===== src/rtl/cmp_share_seq.sv =====
// cmp_share_seq: shared, sequenced magnitude/equality compare unit.
//
// NREQ requesters are served by one chunked comparator. A round-robin
// arbiter picks the next requester. The operands are then scanned MSB-first,
// CHUNK bits per cycle. The scan stops on the first chunk that differs. The
// result is returned as an all-ones or all-zeros mask, tagged with the
// requester id.
//
// Handshake rule (both channels): a transfer happens on a rising clk edge
// where valid and ready are both high. A source holds valid and its payload
// stable until that transfer. It may withdraw valid before a transfer. It
// must never derive valid from ready, because req_ready is combinational
// from req_valid.
//
// Ports:
//   clk        in   clock, rising edge
//   rst_n      in   asynchronous active-low reset
//   req_valid  in   [NREQ]       per-requester request valid
//   req_ready  out  [NREQ]       per-requester accept, one-hot or zero
//   req_a      in   [NREQ*XLEN]  operand a, requester i at [i*XLEN +: XLEN]
//   req_b      in   [NREQ*XLEN]  operand b, same packing
//   req_op     in   [NREQ*2]     00 SLT, 01 SLTU, 10 SEQ, 11 SGE
//   resp_valid out  result valid
//   resp_ready in   consumer accept
//   resp_data  out  [XLEN]  all-ones if the condition holds, else zero
//   resp_id    out  [IDW]   requester that owns resp_data
//   busy       out  high whenever the FSM is not IDLE
module cmp_share_seq #(
  parameter int NREQ  = 2,
  parameter int XLEN  = 32,
  parameter int CHUNK = 8,
  localparam int IDW  = (NREQ > 1) ? $clog2(NREQ) : 1
) (
  input  logic                 clk,
  input  logic                 rst_n,
  input  logic [NREQ-1:0]      req_valid,
  output logic [NREQ-1:0]      req_ready,
  input  logic [NREQ*XLEN-1:0] req_a,
  input  logic [NREQ*XLEN-1:0] req_b,
  input  logic [NREQ*2-1:0]    req_op,
  output logic                 resp_valid,
  input  logic                 resp_ready,
  output logic [XLEN-1:0]      resp_data,
  output logic [IDW-1:0]       resp_id,
  output logic                 busy
);

  localparam int NCHUNK = XLEN / CHUNK;
  localparam int CIW    = (NCHUNK > 1) ? $clog2(NCHUNK) : 1;

  localparam logic [1:0] OP_SLT  = 2'b00;
  localparam logic [1:0] OP_SLTU = 2'b01;
  localparam logic [1:0] OP_SEQ  = 2'b10;

  typedef enum logic [1:0] {
    S_IDLE = 2'd0,
    S_SCAN = 2'd1,
    S_RESP = 2'd2
  } state_t;

  state_t          state_q;
  logic [XLEN-1:0] a_q;
  logic [XLEN-1:0] b_q;
  logic [1:0]      op_q;
  logic [IDW-1:0]  id_q;
  logic [IDW-1:0]  rr_q;
  logic [CIW-1:0]  cidx_q;
  logic            resp_valid_q;
  logic [XLEN-1:0] resp_data_q;

  logic            grant_vld;
  logic [IDW-1:0]  grant;
  int              grant_idx;
  logic [XLEN-1:0] sel_a;
  logic [XLEN-1:0] sel_b;
  logic [1:0]      sel_op;
  logic            sel_signed;
  logic [CHUNK-1:0] chunk_a;
  logic [CHUNK-1:0] chunk_b;

  // Map the raw lt/eq outcome to the requested condition.
  function automatic logic map_result(input logic [1:0] op, input logic lt,
                                      input logic eq);
    logic r;
    case (op)
      OP_SLT, OP_SLTU: r = lt;
      OP_SEQ:          r = eq;
      default:         r = ~lt;  // SGE
    endcase
    return r;
  endfunction

  // Round-robin search. It starts one past the last granted requester, so
  // the requester served most recently gets the lowest priority.
  always_comb begin
    grant_vld = 1'b0;
    grant     = '0;
    grant_idx = 0;
    for (int k = 1; k <= NREQ; k++) begin
      grant_idx = int'(rr_q) + k;
      if (grant_idx >= NREQ) grant_idx = grant_idx - NREQ;
      if (!grant_vld && req_valid[grant_idx]) begin
        grant_vld = 1'b1;
        grant     = IDW'(grant_idx);
      end
    end
  end

  // req_ready is gated by rst_n so that it drops asynchronously with reset.
  always_comb begin
    req_ready = '0;
    if (rst_n && state_q == S_IDLE && grant_vld) req_ready[grant] = 1'b1;
  end

  always_comb begin
    sel_a      = req_a[int'(grant)*XLEN +: XLEN];
    sel_b      = req_b[int'(grant)*XLEN +: XLEN];
    sel_op     = req_op[int'(grant)*2 +: 2];
    // SLT (00) and SGE (11) are the signed ops.
    sel_signed = (sel_op == OP_SLT) || (sel_op == 2'b11);
    chunk_a    = a_q[int'(cidx_q)*CHUNK +: CHUNK];
    chunk_b    = b_q[int'(cidx_q)*CHUNK +: CHUNK];
  end

  always_ff @(posedge clk or negedge rst_n) begin
    if (!rst_n) begin
      state_q      <= S_IDLE;
      a_q          <= '0;
      b_q          <= '0;
      op_q         <= '0;
      id_q         <= '0;
      rr_q         <= IDW'(NREQ - 1);
      cidx_q       <= '0;
      resp_valid_q <= 1'b0;
      resp_data_q  <= '0;
    end else begin
      case (state_q)
        S_IDLE: begin
          if (grant_vld) begin
            a_q  <= sel_a;
            b_q  <= sel_b;
            op_q <= sel_op;
            id_q <= grant;
            rr_q <= grant;
            // With differing signs, the negative operand is the smaller one.
            // No scan is needed in that case.
            if (sel_signed && (sel_a[XLEN-1] != sel_b[XLEN-1])) begin
              resp_data_q  <= {XLEN{map_result(sel_op, sel_a[XLEN-1], 1'b0)}};
              resp_valid_q <= 1'b1;
              state_q      <= S_RESP;
            end else begin
              cidx_q  <= CIW'(NCHUNK - 1);
              state_q <= S_SCAN;
            end
          end
        end
        S_SCAN: begin
          // An unsigned chunk compare is correct here. The signs are equal
          // whenever a signed op reaches this state.
          if (chunk_a != chunk_b) begin
            resp_data_q  <= {XLEN{map_result(op_q, chunk_a < chunk_b, 1'b0)}};
            resp_valid_q <= 1'b1;
            state_q      <= S_RESP;
          end else if (cidx_q == '0) begin
            resp_data_q  <= {XLEN{map_result(op_q, 1'b0, 1'b1)}};
            resp_valid_q <= 1'b1;
            state_q      <= S_RESP;
          end else begin
            cidx_q <= cidx_q - 1'b1;
          end
        end
        S_RESP: begin
          if (resp_ready) begin
            resp_valid_q <= 1'b0;
            state_q      <= S_IDLE;
          end
        end
        default: state_q <= S_IDLE;
      endcase
    end
  end

  assign resp_valid = resp_valid_q;
  assign resp_data  = resp_data_q;
  assign resp_id    = id_q;
  assign busy       = (state_q != S_IDLE);

endmodule


===== config.mk =====
export PLATFORM = asap7
export DESIGN_NAME = cmp_share_seq
export DESIGN_NICKNAME = d
export VERILOG_FILES = /design/src/rtl/cmp_share_seq.sv
export SDC_FILE = /design/constraint.sdc
export NUM_CORES = 1
export LEC_CHECK = 0
export ABC_CLOCK_PERIOD_IN_PS = 715
export BUFFER_PORTS_ARGS = -buffer_cell BUFx3_ASAP7_75t_R
export CAP_MARGIN = 20
export CORE_MARGIN = 1.5
export CORE_UTILIZATION = 37
export CORNER = WC
export DETAILED_ROUTE_END_ITERATION = 7
export PLACE_DENSITY = 0.64
export SLEW_MARGIN = 0
export SYNTH_ARGS = -nofsm -noshare
export SYNTH_HDL_FRONTEND = slang
export SYNTH_SLANG_ARGS = --single-unit

===== constraint.sdc =====
# times in ps, capacitances in fF
create_clock -name clk -period 715 [get_ports clk]
set_input_delay 107.25 -clock clk [delete_from_list [all_inputs] [get_ports clk]]
set_output_delay 107.25 -clock clk [all_outputs]
set_load 2 [all_outputs]

## Yosys cells after proc, flatten, opt, wreduce, memory -nomap -nowiden

Cells that the tools add are included.

| operators by class | value |
|---|---|
| equal/unequal tests | 16 |
| order comparisons | 7 |
| mux-type cells | 40 |
| shifts and indexed selects | 5 |
| multipliers | 0 |
| div/mod/pow operators | 0 |
| reductions and logical operators | 21 |
| add/subtract/negate cells | 5 |
| bitwise logic cells | 2 |

Operators by type and width:

| kind | number |
|---|---|
| two-way mux 32 bit | 6 |
| indexed part select 64 x 7 -> 32 bit | 2 |
| < comparator 32 x 3 -> 1 bit, second input constant | 2 |
| one-hot mux 32 bit (2 select lines) | 1 |
| indexed part select 32 x 6 -> 8 bit | 2 |
| two-way mux 2 bit | 10 |
| two-way mux 1 bit | 17 |
| inequality test 2 bit, second input constant | 5 |
| AND reduction 5 bit | 2 |
| == test 2 bit, second input constant | 4 |
| zero test 2 bit | 4 |
| < comparator 8 bit | 1 |
| inequality test 8 bit | 1 |
| == test 2 x 1 -> 1 bit, second input constant | 3 |
| one-hot mux 2 bit (3 select lines) | 1 |
| logical AND 1 bit | 5 |
| one-hot mux 1 bit (2 select lines) | 2 |
| one-hot mux 2 bit (2 select lines) | 1 |
| AND reduction 4 bit | 1 |
| nonzero test 2 bit | 2 |
| OR reduction 2 bit | 2 |
| indexed part select 4 x 3 -> 2 bit | 1 |
| subtractor 3 x 2 -> 4 bit, second input constant | 1 |
| adder 1 x 2 -> 3 bit, second input constant | 1 |
| 18 further kinds | 19 |

| storage, ports and cells | value |
|---|---|
| input bits | 137 |
| latch bits | 0 |
| word-level logic and storage cells | 105 |
| output and inout port bits | 37 |
| memories kept | 0 |
| memory bits (read-only) | 0 |
| memory bits (writable) | 0 |
| register bits | 105 |

## Logic depth before layout (Yosys ltp)

Gate-level depths: netlist of run 1.

| logic depth | value |
|---|---|
| word-level depth | 17 |
| mapped depth | 11 |
| gate-level depth less buffers | 8 |

## Worst setup path before layout of run 1

Ideal clock, no wire load.

| timing path | value |
|---|---|
| kind | reg-to-reg |
| start point | reg cidx_q[1] |
| end point | reg cidx_q[0] |
| arrival time | 546.6 ps |
| clock period less this slack | 580.9 ps |
| stages on the path, launching flop included | 12 |
| slack | 134.1 ps |
| data required time | 680.8 ps |
| path buffers | 3 |
| library setup time | 34.2 ps |
| cells stage by stage | DFFASRHQNx1 > BUFx12f > BUFx12f > AND2x4 > AO211x2 > OA211x2 > OR4x1 > NOR3x1 > AND4x2 > OA21x2 > BUFx6f > OA21x2 |

| between the ends | value |
|---|---|
| cells in the longest elaborated chain, start to end | 4 |
| elaborated cells on any way between the ends | 7 |
| classes of those cells | eq/ne (3); shift (2); reduce/logical (2) |

Ends and longest elaborated chain:

| item | RTL line | text |
|---|---|---|
| from (decl) | 67 | `logic [CIW-1:0] cidx_q;` |
| from (signal assigned) | 152 | `cidx_q <= CIW'(NCHUNK - 1);` |
| from (signal assigned) | 169 | `cidx_q <= cidx_q - 1'b1;` |
| indexed part select 32 x 6 -> 8 bit (on tied branches) | 121, 122 |  |
| inequality test 8 bit | 160 | `if (chunk_a != chunk_b) begin` |
| inequality test 2 bit (no line) | n/a |  |
| AND reduction 5 bit (no line) (*) | n/a |  |

Every way passes the cells marked *; elsewhere a longest branch is shown, timed or not.
A chain may end at the register's enable or synchronous reset.

## Final worst setup path of run 1

Ends and elaborated chain as after synthesis.

==> impl_metrics.tcl, run 1 <==
set metrics [dict create \
    instances_no_fill 895 \
    portBuffers 173 \
    via_per_inst 6.31 \
    fp.dieH_um 17.4 \
    gp_congestion 0.536 \
    synth_top_area_share_pct 36.5 \
    cp_max_fo 24 \
    r2r_cells 9 \
    crit_arrival_ps 702 \
    crit_end "cidx_q[0]" \
    r2r-end "cidx_q[0]" \
    route.detailed.drc 0 \
    ios 174 \
    syn_to_final_growth_pct 23.8 \
    fin_worst_skew_ps 7.06 \
    nets 923 \
    p_leak_nw 961 \
    fp.dieArea_um2 303 \
    synth_cells 590 \
    crit_type "reg -> reg" \
    clock_path_buffers 2 \
    rsz0062_at_grt "false" \
    synth_seq_cells 74 \
    cts.clk_slew.worst_paths_ps 36 \
    grt_pass1_vias 5498 \
    tritoncts "built" \
    floorplan.initialDensity_pct 38.1 \
    ant_nets 0 \
    htreeDepth 3 \
    drv_cap 0 \
    fin_crit_ps 640 \
    fmax_ghz 1.56 \
    die_w_um 17.4 \
    critPathRequiredTime_ps 777 \
    crit_start "cidx_q[1]" \
    cts_resized 0 \
    finalMaxSlewViolations 0 \
    grt_pass1_wl_um 2780 \
    syn_avg_cell_area_um2 0.130 \
    start_kind "register" \
    relSlewSlack_pct 20.6 \
    dp_hpwl_um 1450 \
    yosysTopAreaCell "DFFASRHQNx1" \
    netlist_area_um2 76.8 \
    postCtsSetupBuffers 0 \
    grt_max_degree 82 \
    irDropWorstVdd_mv 1.71 \
    grt_remaining_overflow 0 \
    synth_cell_types 32 \
    wl_per_cell_um 1.96 \
    vias 5646 \
    dp_cells 879 \
    drive_gt1_share_pct 48.7 \
    setup_viol 0 \
    rrSetupSlack_ps 75 \
    wl_um 1750 \
    tns_ps 0 \
    synth-async-reset-ratio_pct 100 \
    ys_warn_count 1 \
    clk_latency_ps 93 \
    drt_pre_antenna_iters 3 \
    synthTopCellsByArea "DFFASRHQNx1, OA211x2, NAND2x1, AOI21x1, BUFx2" \
    cts-hold-fix-buffers 0 \
    fp-row-count 52 \
    diodes 0 \
    fin_crit_sh_pct 89.5 \
    status "finished, final reports clean" \
    drt_iter0_drc 125 \
    cts_sinks 74 \
    hold_viol_final 0 \
    r2r-start "cidx_q[1]" \
    endpoint_kind "register" \
    core_um2 202 \
    ys.flop_type "DFFASRHQNx1" \
    worst_pin_slew_ps 254 \
    ys_seq_area_share_pct 36.5 \
    p_per_area_nw_per_um2 6410 \
    cts_buffers 9 \
    grtUsageTotal_pct 7.02 \
    clockRootBuffer "BUFx4" \
    hold_class "in -> async" \
]
## state kept, by name, summed over array words and instances (netlist names)
| signal | flops |
|---|---|
| state_q | 2 |
| cidx_q | 2 |
| a_q | 32 |
| rr_q | 1 |
| b_q | 32 |
| resp_data | 1 |
| resp_valid | 1 |
| resp_id | 1 |
| op_q | 2 |
## per-stage QoR
step	worst slack [ps]	power (mW)	cell area, um^2	hold WS [ps]	utilization, %
2_1_floorplan	134	0.495	80.0	64.4	-
3_3_place_gp	90.2	0.546	93.3	83.7	46.3
3_5_place_dp	82.7	0.551	93.3	84.0	46.3
4_1_cts	74.7	0.613	95.0	31.6	47.1
5_1_grt	57.3	0.636	95.0	27.8	47.1
6_report	75.3	0.609	95.0	29.4	47.1
## cell families (layout without fill, tap and decap cells)
logic type	after synthesis	after routing	synth area share [%]
simple gates	179	179	20.9
other cells	1	74	0.0570
flops	74	74	36.5
fa+ha+maj	3	3	0.513
compound gates	178	178	28.2
xor+xnor	9	9	1.88
buf+inv	146	274	11.9
## cell usage after synthesis, types with 6 or more instances
cell          n
INVx1        73
AOI21x1      46
OA21x2       26
DFFASRHQNx1  74
NOR2x1        6
OR2x2        12
AND2x2       47
AO21x1        9
OA211x2      71
OAI21x1      11
NAND2x1      76
AND3x1        7
OR3x1        23
BUFx2        64
AO211x2      11
## worst min-delay path by stage
stage | startpoint | to | slack, ps
3_3_place_gp | resp_valid | resp_valid | 84
5_1_grt | rst_n | a_q[5] | 28
3_5_place_dp | resp_valid | resp_valid | 84
4_1_cts | rst_n | a_q[5] | 32
2_1_floorplan | rst_n | rr_q | 64
6_report | rst_n | a_q[5] | 29
## cell usage in the layout, fill, tap and decap left out, types with 5 or more instances in the layout
master / n
DFFASRHQNx1: 74
BUFx3: 175
NOR2x1: 6
OA211x2: 71
XNOR2x2: 5
OA21x2: 26
OR2x2: 12
AND3x1: 7
OR3x1: 23
BUFx2: 8
AO21x1: 8
NAND2x1: 76
AND2x2: 47
TIEHIx1: 74
OAI21x1: 11
AO211x2: 11
INVx1: 73
BUFx4: 9
AOI21x1: 46
## cell type report
cell class                      instances  area [um^2]
Fill cell                            1066          107
Sequential cell                        74         28.1
Inverter                               74         3.25
Clock buffer                           13         1.47
Multi-Input combinational cell        369         39.5
Clock inverter                          3        0.248
Tap cell                              104         3.03
Timing Repair Buffer                  184         16.2
Tie cell                               74         3.24
## power by group
group | switching, mW | leakage (nW) | internal [mW]
Combinational | 0.159 | 737 | 0.176
Sequential | 0.0377 | 195 | 0.172
Clock | 0.0327 | 29.1 | 0.0305
## worst max-delay path, cell delays in order, from the launching register on
cell and delay (ps):
DFFASRHQNx1 146, BUFx6f 69, NAND2x1 18, OA211x2 54, AO21x1 45, XOR2x2 58
AND4x2 66, AND4x2 71, OA21x2 47, OA21x2 33
## metal layers
| layer | routed length, um | track usage, % | vias to the layer above | share of wire, % |
|---|---|---|---|---|
| M7 | 0 | 0 | - | 0 |
| M6 | 0 | 0 | 0 | 0 |
| M5 | 104 | 2.66 | 2 | 5.9 |
| M4 | 185 | 3.23 | 83 | 11 |
| M3 | 753 | 12.6 | 308 | 43 |
| M2 | 707 | 16.2 | 3001 | 40 |
| M1 | - | - | 2252 | - |
(Power assumes the default switching activity.)
==> run 2: changes to the inputs <==
--- a/config.mk
+++ b/config.mk
@@ -5,14 +5,15 @@
 export SDC_FILE = /design/constraint.sdc
 export NUM_CORES = 1
 export LEC_CHECK = 0
-export ABC_CLOCK_PERIOD_IN_PS = 715
+export ABC_CLOCK_PERIOD_IN_PS = 513
 export BUFFER_PORTS_ARGS = -buffer_cell BUFx3_ASAP7_75t_R
 export CAP_MARGIN = 20
 export CORE_MARGIN = 1.5
 export CORE_UTILIZATION = 37
 export CORNER = WC
 export DETAILED_ROUTE_END_ITERATION = 7
-export PLACE_DENSITY = 0.64
+export PLACE_DENSITY = 0.66
+export SETUP_SLACK_MARGIN = 30.0
 export SLEW_MARGIN = 0
 export SYNTH_ARGS = -nofsm -noshare
 export SYNTH_HDL_FRONTEND = slang
==> constraint.sdc (replaced) <==
# times in ps, capacitances in fF
create_clock -name clk -period 513 [get_ports clk]
set_input_delay 76.95 -clock clk [delete_from_list [all_inputs] [get_ports clk]]
set_output_delay 76.95 -clock clk [all_outputs]
set_load 2 [all_outputs]
==> impl_metrics.tcl, run 2 (synthesis results as in run 1) <==
set metrics [dict create \
    route.detailed.drc 0 \
    grt_remaining_overflow 0 \
    final_common_cell "BUFx3" \
    grt_pass1_wl_um 2780 \
    gp_congestion 0.538 \
    fin_crit_ps 574 \
    violations "setup timing" \
    nets 972 \
    portBuffers 173 \
    hold_start "resp_ready" \
    p_per_area_nw_per_um2 8840 \
    tritoncts "built" \
    vias 5865 \
    critPathRequiredTime_ps 597 \
    final_cell_mix "BUFx3, NAND2x1, DFFASRHQNx1, TIEHIx1, INVx1" \
    cts_buffers 9 \
    core_um2 202 \
    wl_um 1820 \
    ant_nets 0 \
    grtUsageTotal_pct 7.14 \
    rsz0062_at_grt "true" \
    syn_to_final_growth_pct 29.4 \
    floorplan.initialDensity_pct 38.1 \
    reg_top3 "a_q x32, b_q x32" \
    start_kind "register" \
    hold_ws_ps 14.1 \
    endpoint_kind "register" \
    worst_pin_slew_ps 174 \
    clk_latency_ps 94 \
    cp_max_fo 20 \
    fin_worst_skew_ps 7.17 \
    clockRootBuffer "BUFx4" \
    relSlewSlack_pct 45.7 \
    hold_class "in -> reg" \
    fillCellCount 1051 \
    htreeDepth 3 \
    die_w_um 17.4 \
    grt_pass1_vias 5396 \
    cts_sinks 74 \
    drt_iter0_drc 147 \
    status "complete, but fails checks" \
    fp-row-count 52 \
    ios 174 \
    diodes 0 \
    dp_hpwl_um 1440 \
    grt_max_degree 39 \
    r2r-start "cidx_q[1]" \
    setup_ws_ps -61.2 \
    fp.dieH_um 17.4 \
    setup_viol 6 \
    p_leak_nw 1060 \
    finalMaxSlewViolations 0 \
    clock_path_buffers 2 \
    fin_crit_sh_pct 112 \
    wl_per_cell_um 1.93 \
    crit_arrival_ps 658 \
    irDropWorstVdd_mv 3.16 \
    drt_pre_antenna_iters 4 \
    crit_type "reg -> reg" \
    tns_ps -270 \
    fp.dieArea_um2 303 \
    fmax_ghz 1.74 \
    drive_gt1_share_pct 51.8 \
    via_per_inst 6.22 \
    register_area_um2 28.1 \
    hold_viol_final 0 \
    cts.clk_slew.worst_paths_ps 36 \
    crit_start "cidx_q[1]" \
    multi_input_area_um2 39.7 \
    drv_cap 0 \
]
run 2: cell count changes in the layout (fill, tap and decap cells not counted), moves of 2 or more:
cell	change
BUFx6f	+4
BUFx3	+4
BUFx10	-2
BUFx2	+35
INVx3	+2
BUFx4	+2
run 2: area by class of cell:
class                      count  share of cell area [%]
tap                          104                    3.05
multi-input combinational    369                    39.9
sequential                    74                    28.2
timing repair buffer         233                    20.7
clock buffer                  11                    1.17
tie                           74                    3.26
inverter                      74                    3.29
clock inverter                 4                   0.338
run 2: path summary, 6_finish.rpt:
check	cells after the start	slack [ps]	to
worst min-delay path	3	14	state_q[1]
worst max register to register	11	-61	resp_data[30]
worst max-delay path	11	-61	resp_data[30]
max in group asynchronous	3	289	rr_q
worst min register to register	1	83	resp_valid
min in group asynchronous	2	15	a_q[5]
run 2: worst max-delay path, stage by stage (launching register included):
cell	delay [ps]
DFFASRHQNx1	98
BUFx6f	48
BUFx12f	38
NAND2x2	11
OA211x2	55
OA211x2	50
OR4x1	67
NOR3x1	26
AND4x2	64
BUFx6f	32
OAI21x1	11
OA211x2	57
run 2: stage by stage:
stage	power [mW]	worst slack, ps	area [um^2]	cells	util, %
2_1_floorplan	0.690	-65.3	80.0	663	-
3_3_place_gp	0.796	-50.4	97.0	923	48.1
3_5_place_dp	0.800	-52.4	97.0	923	48.1
4_1_cts	0.882	-57.9	99.1	942	49.1
5_1_grt	0.916	-74.5	99.3	943	49.2
6_report	0.878	-61.2	99.3	943	49.2
run 2: repair_timing:
action,4_1_cts,5_1_grt
cloned,1,1
hold buffers,1,0
pin swaps,1,0
endpoints found under the setup margin,8,10
setup buffers,2,0
gates resized for setup,7,5
endpoints found under the hold margin,25,0
run 2: report_power, final:
group	leakage, nW	internal, mW	switching [mW]
combinational	844	0.272	0.232
sequential	195	0.240	0.0514
clock	24.4	0.0343	0.0465
run 2: metal layers:
metal | track usage [%] | vias to the layer above | wire length, um
M4 | 3.40 | 74 | 218
M2 | 16.8 | 3102 | 741
M6 | 0 | 0 | 0
M5 | 2.78 | 0 | 91
M3 | 12.3 | 340 | 769
M7 | 0 | - | 0
M1 | - | 2349 | -
==> run 3: changes to the inputs <==
--- a/config.mk
+++ b/config.mk
@@ -5,7 +5,6 @@
 export SDC_FILE = /design/constraint.sdc
 export NUM_CORES = 1
 export LEC_CHECK = 0
-export ABC_CLOCK_PERIOD_IN_PS = 513
 export BUFFER_PORTS_ARGS = -buffer_cell BUFx3_ASAP7_75t_R
 export CAP_MARGIN = 20
 export CORE_MARGIN = 1.5
==> constraint.sdc (replaced) <==
# times in ps, capacitances in fF
create_clock -name clk -period 513 [get_ports clk]
set_input_delay 76.95 -clock clk [delete_from_list [all_inputs] [get_ports clk]]
set_output_delay 76.95 -clock clk [all_outputs]
set_load 5 [all_outputs]
==> impl_metrics.tcl, run 3 (synthesis results as in run 1) <==
set metrics [dict create \
    core_um2 202 \
    fp-row-count 52 \
    vias 6027 \
    endpoint_kind "register" \
    tritoncts "built" \
    rsz0062_at_grt "true" \
    setup_viol 6 \
    cp_cell_sequence "BUFx6f, BUFx2, NAND2x1, OA211x2, NOR2x2, XOR2x2, AND4x2, AND4x2, BUFx6f, OAI21x1, OA211x2" \
    cp.buffers_inverters 3 \
    crit_arrival_ps 669 \
    place_area_um2 97.7 \
    drt_iter0_drc 126 \
    fillCellCount 1068 \
    clk_latency_ps 93 \
    grt_util_m4_pct 3.34 \
    grtUsageTotal_pct 7.27 \
    cts.clk_slew.worst_paths_ps 37 \
    hold_class "in -> reg" \
    grt_remaining_overflow 0 \
    final_cell_mix "BUFx3, NAND2x1, DFFASRHQNx1, TIEHIx1, INVx1" \
    floorplan.initialDensity_pct 38.1 \
    grt-busiest-layer "M2" \
    ios 174 \
    dp_hpwl_um 1470 \
    worst_pin_slew_ps 171 \
    via_per_inst 6.25 \
    fmax_ghz 1.73 \
    wl_per_cell_um 1.92 \
    htreeDepth 3 \
    gp_congestion 0.542 \
    rrSetupSlack_ps -64 \
    drt_pre_antenna_iters 4 \
    grt.m3_usage_pct 12.7 \
    path_delay_family "simple AND/OR/NAND/NOR gates" \
    critPathSlowestCell "DFFASRHQNx1" \
    status "complete, but fails checks" \
    final_cell_area_um2 102 \
    fin_worst_skew_ps 6.58 \
    irDropWorstVdd_mv 3.40 \
    crit_type "reg -> reg" \
    p_leak_nw 1130 \
    start_kind "register" \
    critPathRequiredTime_ps 605 \
    diodes 0 \
    wl_um 1850 \
    route.detailed.drc 0 \
    clockRootBuffer "BUFx4" \
    ant_nets 0 \
    fin_crit_sh_pct 112 \
    fp.dieArea_um2 303 \
    m4_length_um 204 \
    setup_ws_ps -63.6 \
    nets 992 \
    critPathMaxStageDelay_ps 127 \
    portBuffers 173 \
    grt_pass1_vias 5501 \
    syn_to_final_growth_pct 32.8 \
    grt_max_degree 33 \
    reg_top3 "a_q x32, b_q x32" \
    finalMaxSlewViolations 0 \
    cp_max_fo 6 \
    violations "setup timing" \
    cts_sinks 74 \
    drv_cap 0 \
    m2_usage_pct 17.5 \
    drive_gt1_share_pct 53.0 \
    p_per_area_nw_per_um2 9210 \
    hold_viol_final 0 \
    relSlewSlack_pct 46.5 \
    fin_crit_ps 577 \
    final_common_cell "BUFx3" \
    design_power_total_uw 939 \
    m3_length_um 800 \
    clock_path_buffers 2 \
    cts_buffers 9 \
    grt_pass1_wl_um 2840 \
    die_w_um 17.4 \
    fp.dieH_um 17.4 \
    wirelength_m2_um 761 \
]
-- run 3: final timing paths --
kind                                  from             to  cells after the start
min in group asynchronous            rst_n         a_q[8]                      2
worst min register to register     resp_id        resp_id                      1
worst min-delay path            resp_ready     state_q[1]                      3
max in group asynchronous            rst_n           rr_q                      3
worst max register to register   cidx_q[1]  resp_data[30]                     11
worst max-delay path             cidx_q[1]  resp_data[30]                     11
-- run 3: cell type report --
cell class	instances	area, um^2	share of cell area (%)
tie cells	74	3.24	3.18
clock inverters	5	0.423	0.415
inverters	74	3.27	3.20
clock buffers	11	1.33	1.30
repair buffers	253	22.8	22.4
flip-flops and latches	74	28.1	27.5
well taps	104	3.03	2.97
multi-input cells	369	39.8	39.0
-- run 3: per-layer routing --
metal,share of wire [%],vias up
M1,-,2390
M2,41,3210
M3,43,350
M4,11,77
M5,4.5,0
M6,0,0
M7,0,-
-- run 3: worst reg2reg max path: stages, from the launching register on --
cell and delay, ps:
DFFASRHQNx1 127, BUFx6f 51, BUFx2 37, NAND2x1 15
OA211x2 48, NOR2x2 20, XOR2x2 54, AND4x2 57
AND4x2 65, BUFx6f 31, OAI21x1 12, OA211x2 58
-- run 3: what timing repair did --
| item | 4_1_cts | 5_1_grt |
|---|---|---|
| gates cloned | 5 | 1 |
| hold buffers | 1 | 0 |
| endpoints found under the hold margin | 7 | 0 |
| pin swaps | 6 | 0 |
| resized for setup | 16 | 3 |
| setup buffers | 4 | 8 |
| setup endpoints to repair | 8 | 8 |
-- run 3: stage by stage --
| step | hold WS (ps) | TNS [ps] | std cells | util, % | setup WS [ps] |
|---|---|---|---|---|---|
| 3_5_place_dp | 84.1 | -312 | 929 | 48.5 | -67.7 |
| 4_1_cts | 8.82 | -288 | 955 | 50.1 | -62.3 |
| 2_1_floorplan | 34.1 | -208 | 663 | - | -65.4 |
| 5_1_grt | 6.48 | -406 | 964 | 50.5 | -78.6 |
| 3_3_place_gp | 83.1 | -289 | 929 | 48.5 | -63.3 |
| 6_report | 10.4 | -322 | 964 | 50.5 | -63.6 |
-- run 3: report_power, final --
part,leakage [nW],internal [mW],switching (mW)
Clock,30.1,0.0413,0.0488
Combinational,905,0.282,0.275
Sequential,195,0.240,0.0506
